## src/rtl/raw10_unpacker.sv

```systemverilog
// RAW10 unpacker: turns 32-bit CSI-2 long-packet payload words into aligned
// groups of four 10-bit pixels, with line-start/line-end markers.
module raw10_unpacker #(
    parameter logic [7:0] DATA_TYPE = 8'h2B
) (
    input  logic        clock,
    input  logic        reset,
    input  logic [31:0] image_data,
    input  logic        image_data_enable,
    input  logic [7:0]  image_data_type,
    input  logic [15:0] word_count,
    output logic [39:0] pixel_data,
    output logic        pixel_enable,
    output logic        line_start,
    output logic        line_end,
    output logic        format_error
);

    typedef enum logic {
        ST_IDLE   = 1'b0,
        ST_ACTIVE = 1'b1
    } state_t;

    state_t      state_q, state_d;
    logic [15:0] line_len_q, line_len_d;
    logic [16:0] bytes_rx_q, bytes_rx_d;
    logic [63:0] buf_q, buf_d;
    logic [3:0]  fill_q, fill_d;
    logic        first_q, first_d;
    logic [39:0] pixel_data_q, pixel_data_d;
    logic        pixel_enable_q, pixel_enable_d;
    logic        line_start_q, line_start_d;
    logic        line_end_q, line_end_d;
    logic        format_error_q, format_error_d;

    logic        accept_s;
    logic [15:0] len_eff_s;
    logic [16:0] rx_eff_s;
    logic [63:0] buf_eff_s;
    logic [3:0]  fill_eff_s;
    logic        first_eff_s;
    logic [16:0] remain_s;
    logic [2:0]  valid_s;
    logic [31:0] masked_s;
    logic [95:0] ext_s;
    logic [63:0] buf_app_s;
    logic [3:0]  fill_app_s;
    logic [16:0] rx_new_s;

    // Bytes B0..B4 packed as {B4,B3,B2,B1,B0}; B4 carries the two LSBs of each pixel.
    function automatic logic [39:0] unpack_group(input logic [39:0] grp);
        logic [39:0] pix;
        pix = 40'd0;
        for (int k = 0; k < 4; k++) begin
            pix[10*k +: 10] = {grp[8*k +: 8], grp[32 + 2*k +: 2]};
        end
        return pix;
    endfunction

    // Next-state: append the valid bytes of an accepted word, extract at most one group, close the packet.
    always_comb begin
        state_d        = state_q;
        line_len_d     = line_len_q;
        bytes_rx_d     = bytes_rx_q;
        buf_d          = buf_q;
        fill_d         = fill_q;
        first_d        = first_q;
        pixel_data_d   = pixel_data_q;
        pixel_enable_d = 1'b0;
        line_start_d   = 1'b0;
        line_end_d     = 1'b0;
        format_error_d = 1'b0;
        masked_s       = 32'd0;

        accept_s = image_data_enable && (image_data_type == DATA_TYPE);

        // In IDLE the word being accepted opens a new packet, so its context starts from scratch.
        if (state_q == ST_IDLE) begin
            len_eff_s   = word_count;
            rx_eff_s    = 17'd0;
            buf_eff_s   = 64'd0;
            fill_eff_s  = 4'd0;
            first_eff_s = 1'b1;
        end else begin
            len_eff_s   = line_len_q;
            rx_eff_s    = bytes_rx_q;
            buf_eff_s   = buf_q;
            fill_eff_s  = fill_q;
            first_eff_s = first_q;
        end

        remain_s = {1'b0, len_eff_s} - rx_eff_s;
        if (remain_s >= 17'd4) begin
            valid_s = 3'd4;
        end else begin
            valid_s = remain_s[2:0];
        end

        for (int i = 0; i < 4; i++) begin
            if (3'(i) < valid_s) begin
                masked_s[8*i +: 8] = image_data[8*i +: 8];
            end else begin
                masked_s[8*i +: 8] = 8'd0;
            end
        end

        ext_s      = {32'd0, buf_eff_s} | ({64'd0, masked_s} << {fill_eff_s, 3'b000});
        buf_app_s  = ext_s[63:0];
        fill_app_s = fill_eff_s + {1'b0, valid_s};
        rx_new_s   = rx_eff_s + {14'd0, valid_s};

        // A zero-length packet never leaves IDLE, so len_eff_s is non-zero whenever ACTIVE.
        if (accept_s && (len_eff_s != 16'd0)) begin
            state_d    = ST_ACTIVE;
            line_len_d = len_eff_s;
            bytes_rx_d = rx_new_s;
            first_d    = first_eff_s;
            if (fill_app_s >= 4'd5) begin
                pixel_data_d   = unpack_group(buf_app_s[39:0]);
                pixel_enable_d = 1'b1;
                line_start_d   = first_eff_s;
                first_d        = 1'b0;
                buf_d          = {40'd0, buf_app_s[63:40]};
                fill_d         = fill_app_s - 4'd5;
            end else begin
                buf_d  = buf_app_s;
                fill_d = fill_app_s;
            end
            if (rx_new_s == {1'b0, len_eff_s}) begin
                state_d        = ST_IDLE;
                bytes_rx_d     = 17'd0;
                line_end_d     = pixel_enable_d;
                format_error_d = (fill_d != 4'd0);
                buf_d          = 64'd0;
                fill_d         = 4'd0;
                first_d        = 1'b0;
            end else begin
                line_end_d = 1'b0;
            end
        end else begin
            pixel_enable_d = 1'b0;
        end
    end

    // State and registered outputs, with synchronous active-low reset.
    always_ff @(posedge clock) begin
        if (!reset) begin
            state_q        <= ST_IDLE;
            line_len_q     <= 16'd0;
            bytes_rx_q     <= 17'd0;
            buf_q          <= 64'd0;
            fill_q         <= 4'd0;
            first_q        <= 1'b0;
            pixel_data_q   <= 40'd0;
            pixel_enable_q <= 1'b0;
            line_start_q   <= 1'b0;
            line_end_q     <= 1'b0;
            format_error_q <= 1'b0;
        end else begin
            state_q        <= state_d;
            line_len_q     <= line_len_d;
            bytes_rx_q     <= bytes_rx_d;
            buf_q          <= buf_d;
            fill_q         <= fill_d;
            first_q        <= first_d;
            pixel_data_q   <= pixel_data_d;
            pixel_enable_q <= pixel_enable_d;
            line_start_q   <= line_start_d;
            line_end_q     <= line_end_d;
            format_error_q <= format_error_d;
        end
    end

    assign pixel_data   = pixel_data_q;
    assign pixel_enable = pixel_enable_q;
    assign line_start   = line_start_q;
    assign line_end     = line_end_q;
    assign format_error = format_error_q;

endmodule

```

## config.mk

```make
export PLATFORM = ihp-sg13g2
export DESIGN_NAME = raw10_unpacker
export DESIGN_NICKNAME = d
export VERILOG_FILES = /design/src/rtl/raw10_unpacker.sv
export SDC_FILE = /design/constraint.sdc
export NUM_CORES = 1
export LEC_CHECK = 0
export BUFFER_PORTS_ARGS = -buffer_cell sg13g2_buf_2
export CAP_MARGIN = 20
export CORE_ASPECT_RATIO = 0.5
export CORE_MARGIN = 30
export CORE_UTILIZATION = 25
export DETAILED_ROUTE_END_ITERATION = 16
export PLACE_DENSITY = 0.5
export SYNTH_ARGS = -nofsm -noshare
export SYNTH_HDL_FRONTEND = slang
export SYNTH_SLANG_ARGS = --single-unit
```

## constraint.sdc

```tcl
create_clock -name clock -period 3.8 [get_ports clock]
set_input_delay 0.38 -clock clock [delete_from_list [all_inputs] [get_ports clock]]
set_output_delay 0.38 -clock clock [all_outputs]
set_load 0.03 [all_outputs]
```

==> results of run 1 <==
registers in the layout (all words and copies together), names as in the netlist, 4 cells and up:
| name | cells |
|---|---|
| buf_q | 64 |
| fill_q | 4 |
| bytes_rx_q | 17 |
| pixel_data | 40 |
| line_len_q | 16 |
worst max-delay path, cell delays in order, from the launching register on:
cell and delay, ps:
dfrbpq_1 260, buf_2 170, buf_1 180, nor2b_1 210, o21ai_1 100, a22oi_1 110, and2_1 130, a221oi_1 90
mux2_1 160, nand4_1 290, nor3_2 120, buf_2 150, buf_1 90, buf_1 150, buf_1 190, buf_1 190
a21oi_1 300, a22oi_1 170, nand3_1 140, a21oi_1 100, a21oi_1 80
timing repair:
action	CTS	global route
setup endpoints to repair	0	10
hold endpoints to repair	0	0
setup buffers	0	5
gates resized for setup	0	3
cell type report:
type                    count  area share, %
clock buffers              49           9.88
clock inverters            13          0.315
multi-input cells        1025           43.6
flip-flops and latches    147           32.0
repair buffers            230           8.61
inverters                  34          0.831
tie cells                 147           4.74
metrics by stage:
stage	area, sq um	hold WS, ps	total power [W]	cells
after global placement	20100	284	0.00229	1576
after detailed placement	20100	289	0.00229	1578
after floorplan	19400	263	0.00221	1478
after global routing	22500	225	0.00498	1645
after CTS	22400	221	0.00488	1640
final	22500	269	0.00486	1645
per-layer routing:
layer / global-route usage [%] / vias up
Metal5: 0.0546 / -
Metal2: 14.9 / 4876
Metal4: 0.145 / 13
Metal1: - / 5290
Metal3: 10.2 / 275
worst max path at each step:
| stage | endpoint | cells after the start | slack (ps) |
|---|---|---|---|
| final | buf_q[7] | 20 | 300 |
| after global routing | buf_q[16] | 20 | 70 |
| after CTS | pixel_data[33] | 19 | 80 |
| after detailed placement | pixel_data[35] | 19 | 120 |
| after global placement | buf_q[7] | 18 | 350 |
| after floorplan | pixel_data[2] | 17 | 1250 |
cell families after synthesis:
group                     Yosys count  synth area share, %
DFF                               147                 39.2
AOI/OAI and AO/OA                 387                 21.5
xor gates and xnor gates           29                 2.29
buffers and inverters             159                 7.38
muxes                              18                 1.78
and+or+nand+nor                   591                 27.7
other                               1               0.0395
Yosys cell counts, types with 10 or more instances:
cell / count / area (sq um)
a21o_1: 21 / 267
a21oi_1: 122 / 1110
a221oi_1: 28 / 406
a22oi_1: 115 / 1250
and2_1: 41 / 372
and3_1: 10 / 127
buf_1: 90 / 653
buf_2: 18 / 163
dfrbpq_1: 147 / 7200
inv_1: 33 / 180
mux2_1: 18 / 327
nand2_1: 183 / 1330
nand2b_1: 54 / 490
nand3_1: 95 / 862
nand4_1: 16 / 174
nor2_1: 81 / 588
nor2b_1: 30 / 272
nor3_1: 33 / 299
o21ai_1: 99 / 898
or2_1: 15 / 136
xnor2_1: 16 / 232
xor2_1: 13 / 189
power breakdown:
group,switching [W],internal (W),total (W)
Sequential,0.00000261,0.00210,0.00210
Combinational,0.000122,0.0000496,0.000172
Clock,0.000707,0.00188,0.00259
Total,0.000832,0.00403,0.00486
==> impl_metrics.yaml, run 1 <==
cells_and_area:
  drive_gt1_share_pct: 10.6
  filler_cell_count: 4906
  most-common-layout-cells: "nand2_1, dfrbpq_1, tiehi"
  layout_commonest_cell: "nand2_1"
  multi_input_area_sq_um: 9810
  num_antenna_cells: 0
  nNetsFinal: 1693
  utilization_pct: 31.1
  synthToLayoutAreaGrowth_pct: 22.5
  regArea_sq_um: 7200
hold_path:
  hold_path_depth: 3
  min-delay-start: "word_count[6]"
  hp-class: "primary input to flip-flop"
  min_to: "line_len_q[6]"
clock_tree:
  cts_tree: "built"
  clkSinkCount: 147
  hold_buffers: 0
  cts-root-buf: "buf_16"
  clockBufferDepth: 3
  h-tree-depth: 5
  cts_buffers: 49
  insertion_delay_ps: 300
  clk_pin_slew_ps: 20
route:
  metal4_length_mm: 1.74
  dr_wl_metal3_mm: 24.1
  final_antenna_net_count: 0
  vias_per_cell: 6.36
  wl_per_cell_um: 32.9
  drt-pass1-iter-count: 4
  top_layer_used: "Metal5"
  drt-total-wl_mm: 54.1
  wirelength_metal2_mm: 28.1
  drt_iter0_markers: 694
  drc: 0
  vias: 10500
timing:
  fin_setup_tns_ps: 0
  fin_crit_ps: 3500
  drv_fanout: 1
  max_slew_margin_pct: 79.1
  finalCritPeriodShare_pct: 92.2
  rsz0062_at_grt: "false"
  final.setup.worst_slack_ps: 295
  fmax_mhz: 285
  setup_viol: 0
  hold_viol_final: 0
  slew_violations: 0
  tightest_slew_ps: 523
  skew_ps: 17.3
floorplan:
  die_w_um: 443
  fp-row-count: 50
  die_h_um: 252
  tapCellCount: 0
  initial_core_util_pct: 25.4
  num_io_pins: 103
  design.die.area_sq_um: 112000
  core_sq_um: 72300
power:
  p_per_area_nw_per_um2: 216
  p_leak_nw: 3210
  vdd.ir_drop.worst_mv: 2.70
synth:
  netlist_area_sq_um: 18400
  synth_top_flop_cell: "dfrbpq_1"
  seq_area_frac_synth_pct: 39.2
  ys_ff_latch: 147
  synth_cells: 1332
  yosys.cell_types.count: 37
  yosysWarnings: 1
  syn_area_per_cell_sq_um: 13.8
critical_path:
  crit_type: "flip-flop to flip-flop"
  worstSetupStartpointType: "flip-flop"
  cp.required_ps: 3980
  r2r_end: "buf_q[7]"
  cp-end-kind: "flip-flop"
  cp-startpoint: "state_q"
  path_max_fanout: 8
  rrSetupSlack_ps: 300
  arrival_ps: 3680
  rr_startpoint: "state_q"
  r2r_cells: 20
placement:
  hpwl_mm: 42.4
  port_buffers: 102
  gp_congestion: 0.480
  place_ws_ps: 117
outcome:
  outcome: "finished, violations left"
  failed_checks: "fanout limit"
job:
  drv_cap: 0
global_routing:
  grt_pass1_vias: 10500
  grt_pass1_wl_mm: 78.5
  antenna_found_initial: 0
  grt_max_degree: 17
  gr-usage-all-layers_pct: 6.20
  overflow: 0
No activity file was read; power rests on OpenSTA's default activity.
==> run 2: changes to the inputs <==
==> constraint.sdc (replaced) <==
create_clock -name clock -period 3.75 [get_ports clock]
set_input_delay 0.375 -clock clock [delete_from_list [all_inputs] [get_ports clock]]
set_output_delay 0.375 -clock clock [all_outputs]
set_load 0.03 [all_outputs]
==> impl_metrics.yaml, run 2 (same netlist as run 1, synthesis figures left out) <==
cells_and_area:
  most-common-layout-cells: "nand2_1, dfrbpq_1, tiehi"
  drive_gt1_share_pct: 10.2
  synthToLayoutAreaGrowth_pct: 21.9
  layout_commonest_cell: "nand2_1"
  utilization_pct: 31.0
  largest_reg_flops: 64
  nNetsFinal: 1688
  multi_input_area_sq_um: 9790
  fin_cells: 1640
  top_register: "buf_q"
  filler_cell_count: 4942
  regArea_sq_um: 7200
  num_antenna_cells: 0
global_routing:
  gr-usage-all-layers_pct: 6.25
  grt_pass1_wl_mm: 79.2
  antenna_found_initial: 0
  grt_pass1_vias: 10500
  grt_max_degree: 17
  overflow: 0
floorplan:
  tapCellCount: 0
  design.die.area_sq_um: 112000
  num_io_pins: 103
  die_w_um: 443
  die_h_um: 252
  initial_core_util_pct: 25.4
  fp-row-count: 50
  core_sq_um: 72300
clock_tree:
  insertion_delay_ps: 300
  cts_tree: "built"
  clkSinkCount: 147
  hold_buffers: 0
  cts-root-buf: "buf_16"
  clockBufferDepth: 3
  post-cts-setup-buffers: 0
  clk_pin_slew_ps: 20
  cts_resized: 0
  cts_buffers: 49
  h-tree-depth: 5
critical_path:
  cp-end-kind: "flip-flop"
  cp.required_ps: 3920
  path_common_cell: "buf_1"
  worstSetupStartpointType: "flip-flop"
  critPathMaxStageDelay_ps: 260
  arrival_ps: 3620
  critical_path.slowest_cell: "dfrbpq_1"
  crit_type: "flip-flop to flip-flop"
  crit_chain: "buf_2 -> buf_1 -> nor2b_1 -> a21oi_1 -> nand2_1 -> nor4_1 -> mux2_1 -> and4_1 -> nand4_1 -> nor3_2 -> buf_1 -> buf_1 -> buf_1 -> buf_1 -> nor3_1 -> nand2_1 -> nand3_1 -> a22oi_1 -> nor2_1"
  path_max_fanout: 8
route:
  wirelength_metal2_mm: 28.0
  drt-total-wl_mm: 53.9
  wl_per_cell_um: 32.9
  drt_iter0_markers: 568
  vias_per_cell: 6.26
  drt-pass1-iter-count: 5
  vias: 10300
  dr_wl_metal3_mm: 23.6
  top_layer_used: "Metal5"
  drc: 0
  metal4_length_mm: 2.36
  final_antenna_net_count: 0
timing:
  fin_crit_ps: 3460
  skew_ps: 16.4
  slew_violations: 0
  rsz0062_at_grt: "false"
  setup_viol: 0
  finalCritPeriodShare_pct: 92.2
  tightest_slew_ps: 645
  max_slew_margin_pct: 74.3
  drv_fanout: 1
  fmax_mhz: 289
  fin_setup_tns_ps: 0
  hold_viol_final: 0
job:
  drv_cap: 0
placement:
  dp.cells: 1575
  port_buffers: 102
  hpwl_mm: 42.0
  gp_congestion: 0.477
power:
  p_leak_nw: 3210
  p_per_area_nw_per_um2: 220
  vdd.ir_drop.worst_mv: 2.59
hold_path:
  hp-class: "primary input to flip-flop"
outcome:
  failed_checks: "fanout limit"
  outcome: "finished, violations left"
==> run 2: path summary, 6_finish.rpt <==
check,start,end,slack (ps),cells after the start
worst min-delay path,word_count[10],line_len_q[10],270,3
worst min register to register,buf_q[23],buf_q[23],280,2
worst max-delay path,state_q,buf_q[31],290,19
worst max register to register,state_q,buf_q[31],290,19
==> run 2: metrics by stage <==
step | hold slack [ps] | cell area [sq um] | total power (W) | worst slack (ps)
finish | 271 | 22400 | 0.00493 | 294
global route | 238 | 22400 | 0.00506 | 56.7
CTS | 235 | 22400 | 0.00496 | 208
detailed placement | 277 | 20100 | 0.00232 | 214
global placement | 277 | 20100 | 0.00232 | 407
floorplan | 263 | 19400 | 0.00224 | 1210
==> run 2: metal layers <==
layer | vias up | track usage [%]
Metal4 | 2 | 0.134
Metal5 | - | 0
Metal3 | 303 | 10.0
Metal1 | 5272 | -
Metal2 | 4687 | 15.4
==> run 2: worst max-delay path: cells and delay by family (launching register included) <==
kind | cells | cell delay, ps
multiplexers | 1 | 160
AND/OR/NAND/NOR | 10 | 1600
flip-flops | 1 | 260
AO/OA/AOI/OAI | 2 | 240
buffers and inverters | 6 | 1060
==> run 2: area by class of cell <==
| type | count | area share [%] |
|---|---|---|
| Multi-Input combinational cell | 1025 | 43.8 |
| Clock buffer | 49 | 9.93 |
| Sequential cell | 147 | 32.2 |
| Timing Repair Buffer | 225 | 8.20 |
| Inverter | 34 | 0.835 |
| Clock inverter | 13 | 0.316 |
| Tie cell | 147 | 4.77 |
==> run 2: where the power goes <==
group / total, W / internal, W / switching [W]
Sequential: 0.00213 / 0.00213 / 0.00000257
Clock: 0.00263 / 0.00190 / 0.000721
Combinational: 0.000172 / 0.0000504 / 0.000122
Total: 0.00493 / 0.00408 / 0.000846
==> run 3: changes to the inputs <==
--- a/config.mk
+++ b/config.mk
@@ -12,6 +12,7 @@
 export CORE_UTILIZATION = 25
 export DETAILED_ROUTE_END_ITERATION = 16
 export PLACE_DENSITY = 0.5
+export RECOVER_POWER = 100
 export SYNTH_ARGS = -nofsm -noshare
 export SYNTH_HDL_FRONTEND = slang
 export SYNTH_SLANG_ARGS = --single-unit
==> constraint.sdc (replaced) <==
create_clock -name clock -period 3.19 [get_ports clock]
set_input_delay 0.319 -clock clock [delete_from_list [all_inputs] [get_ports clock]]
set_output_delay 0.319 -clock clock [all_outputs]
set_load 0.03 [all_outputs]
==> impl_metrics.yaml, run 3 (same netlist as run 1, synthesis figures left out) <==
critical_path:
  cp-end-kind: "flip-flop"
  path_max_fanout: 8
  rrSetupSlack_ps: 210
  critical_path.slowest_cell: "nand4_1"
  critPathMaxStageDelay_ps: 290
  crit_chain: "buf_1 -> buf_1 -> a21o_1 -> nand2_1 -> nor4_1 -> mux2_1 -> and4_1 -> nand4_1 -> nor3_2 -> buf_8 -> buf_1 -> buf_2 -> nand2_1 -> buf_2 -> nand3_1 -> nand3_1 -> a21oi_1 -> a21oi_1"
  path_common_cell: "buf_1"
  cp.required_ps: 3370
  arrival_ps: 3160
  worstSetupStartpointType: "flip-flop"
  crit_type: "flip-flop to flip-flop"
  critPathTopFamily: "simple AND/OR/NAND/NOR gates"
  cp_num_buf_inv: 6
clock_tree:
  h-tree-depth: 5
  clkSinkCount: 147
  hold_buffers: 0
  cts_buffers: 49
  cts-root-buf: "buf_16"
  insertion_delay_ps: 310
  clk_pin_slew_ps: 20
  clockBufferDepth: 3
  cts_tree: "built"
route:
  wl_per_cell_um: 32.8
  drc: 0
  metal4_length_mm: 1.84
  vias: 10500
  dr_wl_metal3_mm: 24.1
  final_antenna_net_count: 0
  drt-total-wl_mm: 54.5
  drt_iter0_markers: 612
  wirelength_metal2_mm: 28.5
  vias_per_cell: 6.32
  drt-pass1-iter-count: 5
timing:
  fmax_mhz: 335
  finalCritPeriodShare_pct: 93.5
  setup_viol: 0
  hold_viol_final: 0
  fin_crit_ps: 2980
  tightest_slew_ps: 441
  skew_ps: 28.1
  slew_violations: 0
  drv_fanout: 1
  max_slew_margin_pct: 82.4
floorplan:
  design.die.area_sq_um: 112000
  die_h_um: 252
  initial_core_util_pct: 25.4
  fp-row-count: 50
  num_io_pins: 103
  die_w_um: 443
  tapCellCount: 0
  core_sq_um: 72300
cells_and_area:
  filler_cell_count: 4895
  drive_gt1_share_pct: 9.15
  synthToLayoutAreaGrowth_pct: 23.2
  layout_commonest_cell: "nand2_1"
  top_register: "buf_q"
  most-common-layout-cells: "nand2_1, buf_1, dfrbpq_1, tiehi, a21oi_1"
  fin_area_sq_um: 22600
  largest_reg_flops: 64
  num_antenna_cells: 0
  nNetsFinal: 1709
outcome:
  outcome: "finished, violations left"
  failed_checks: "fanout limit"
power:
  finalPower_w: 0.00579
  vdd.ir_drop.worst_mv: 3.96
  p_leak_nw: 3200
  p_per_area_nw_per_um2: 256
global_routing:
  grt_pass1_vias: 10700
  grt_max_degree: 17
  overflow: 0
  grt_pass1_wl_mm: 79.8
  antenna_found_initial: 0
  gr-usage-all-layers_pct: 6.29
placement:
  port_buffers: 102
  hpwl_mm: 43.0
  gp_congestion: 0.478
  post_dp_cell_area_sq_um: 20300
job:
  drv_cap: 0
hold_path:
  hp-class: "primary input to flip-flop"
==> run 3: changes by cell type in the layout (fill, tap and decap cells not counted), moves of 3 or more <==
cell,change
buf_8,+4
buf_4,+4
buf_2,-31
a21oi_2,+3
buf_1,+44
a21oi_1,-3
==> run 3: cell type report <==
| class | count | area, sq um | share of cell area, % |
|---|---|---|---|
| inverters | 34 | 187 | 0.827 |
| flip-flops and latches | 147 | 7200 | 31.9 |
| clock buffers | 49 | 2220 | 9.83 |
| multi-input cells | 1025 | 9830 | 43.5 |
| tie cells | 147 | 1070 | 4.72 |
| repair buffers | 246 | 2030 | 8.96 |
| clock inverters | 13 | 70.8 | 0.313 |
==> run 3: routing by layer <==
layer / track usage (%) / vias to the layer above / part of all wire, %
Metal1: - / 5318 / -
Metal2: 15.3 / 4907 / 52
Metal3: 10.3 / 259 / 44
Metal4: 0.0993 / 11 / 3.4
Metal5: 0 / - / 0.15
==> run 3: path summary, 6_finish.rpt <==
path | startpoint | cells after the start | end
worst max-delay path | state_q | 18 | buf_q[4]
worst min-delay path | word_count[6] | 3 | line_len_q[6]
worst max register to register | state_q | 18 | buf_q[4]
worst min register to register | buf_q[32] | 2 | buf_q[32]
==> run 3: repair_timing <==
action / 4_1_cts / 5_1_grt
endpoints found under the setup margin: 0 / 121
setup buffers: 0 / 4
resized for setup: 0 / 12
==> run 3: through the flow <==
| stage | std cells | hold WS [ps] | utilization, % | setup slack, ps | TNS [ps] |
|---|---|---|---|---|---|
| finish | 1661 | 212 | 31.3 | 207 | 0 |
| global route | 1661 | 153 | 31.3 | -22.7 | -23.6 |
| CTS | 1657 | 160 | 31.2 | 44.0 | 0 |
| detailed placement | 1595 | 281 | 28.1 | 54.6 | 0 |
| global placement | 1595 | 275 | 28.1 | 90.0 | 0 |
| floorplan | 1478 | 263 | - | 703 | 0 |
==> run 3: where the power goes <==
group	internal, W	switching [W]
Sequential	0.00250	0.00000315
Clock	0.00224	0.000841
Combinational	0.0000605	0.000145
Total	0.00480	0.000990
==> run 3: worst reg2reg max path, stage by stage (launching register included) <==
cell and delay, ps:
dfrbpq_1 250, buf_1 170, buf_1 120, a21o_1 130
nand2_1 130, nor4_1 230, mux2_1 150, and4_1 150
nand4_1 290, nor3_2 150, buf_8 120, buf_1 120
buf_2 150, nand2_1 130, buf_2 150, nand3_1 60
nand3_1 150, a21oi_1 110, a21oi_1 90
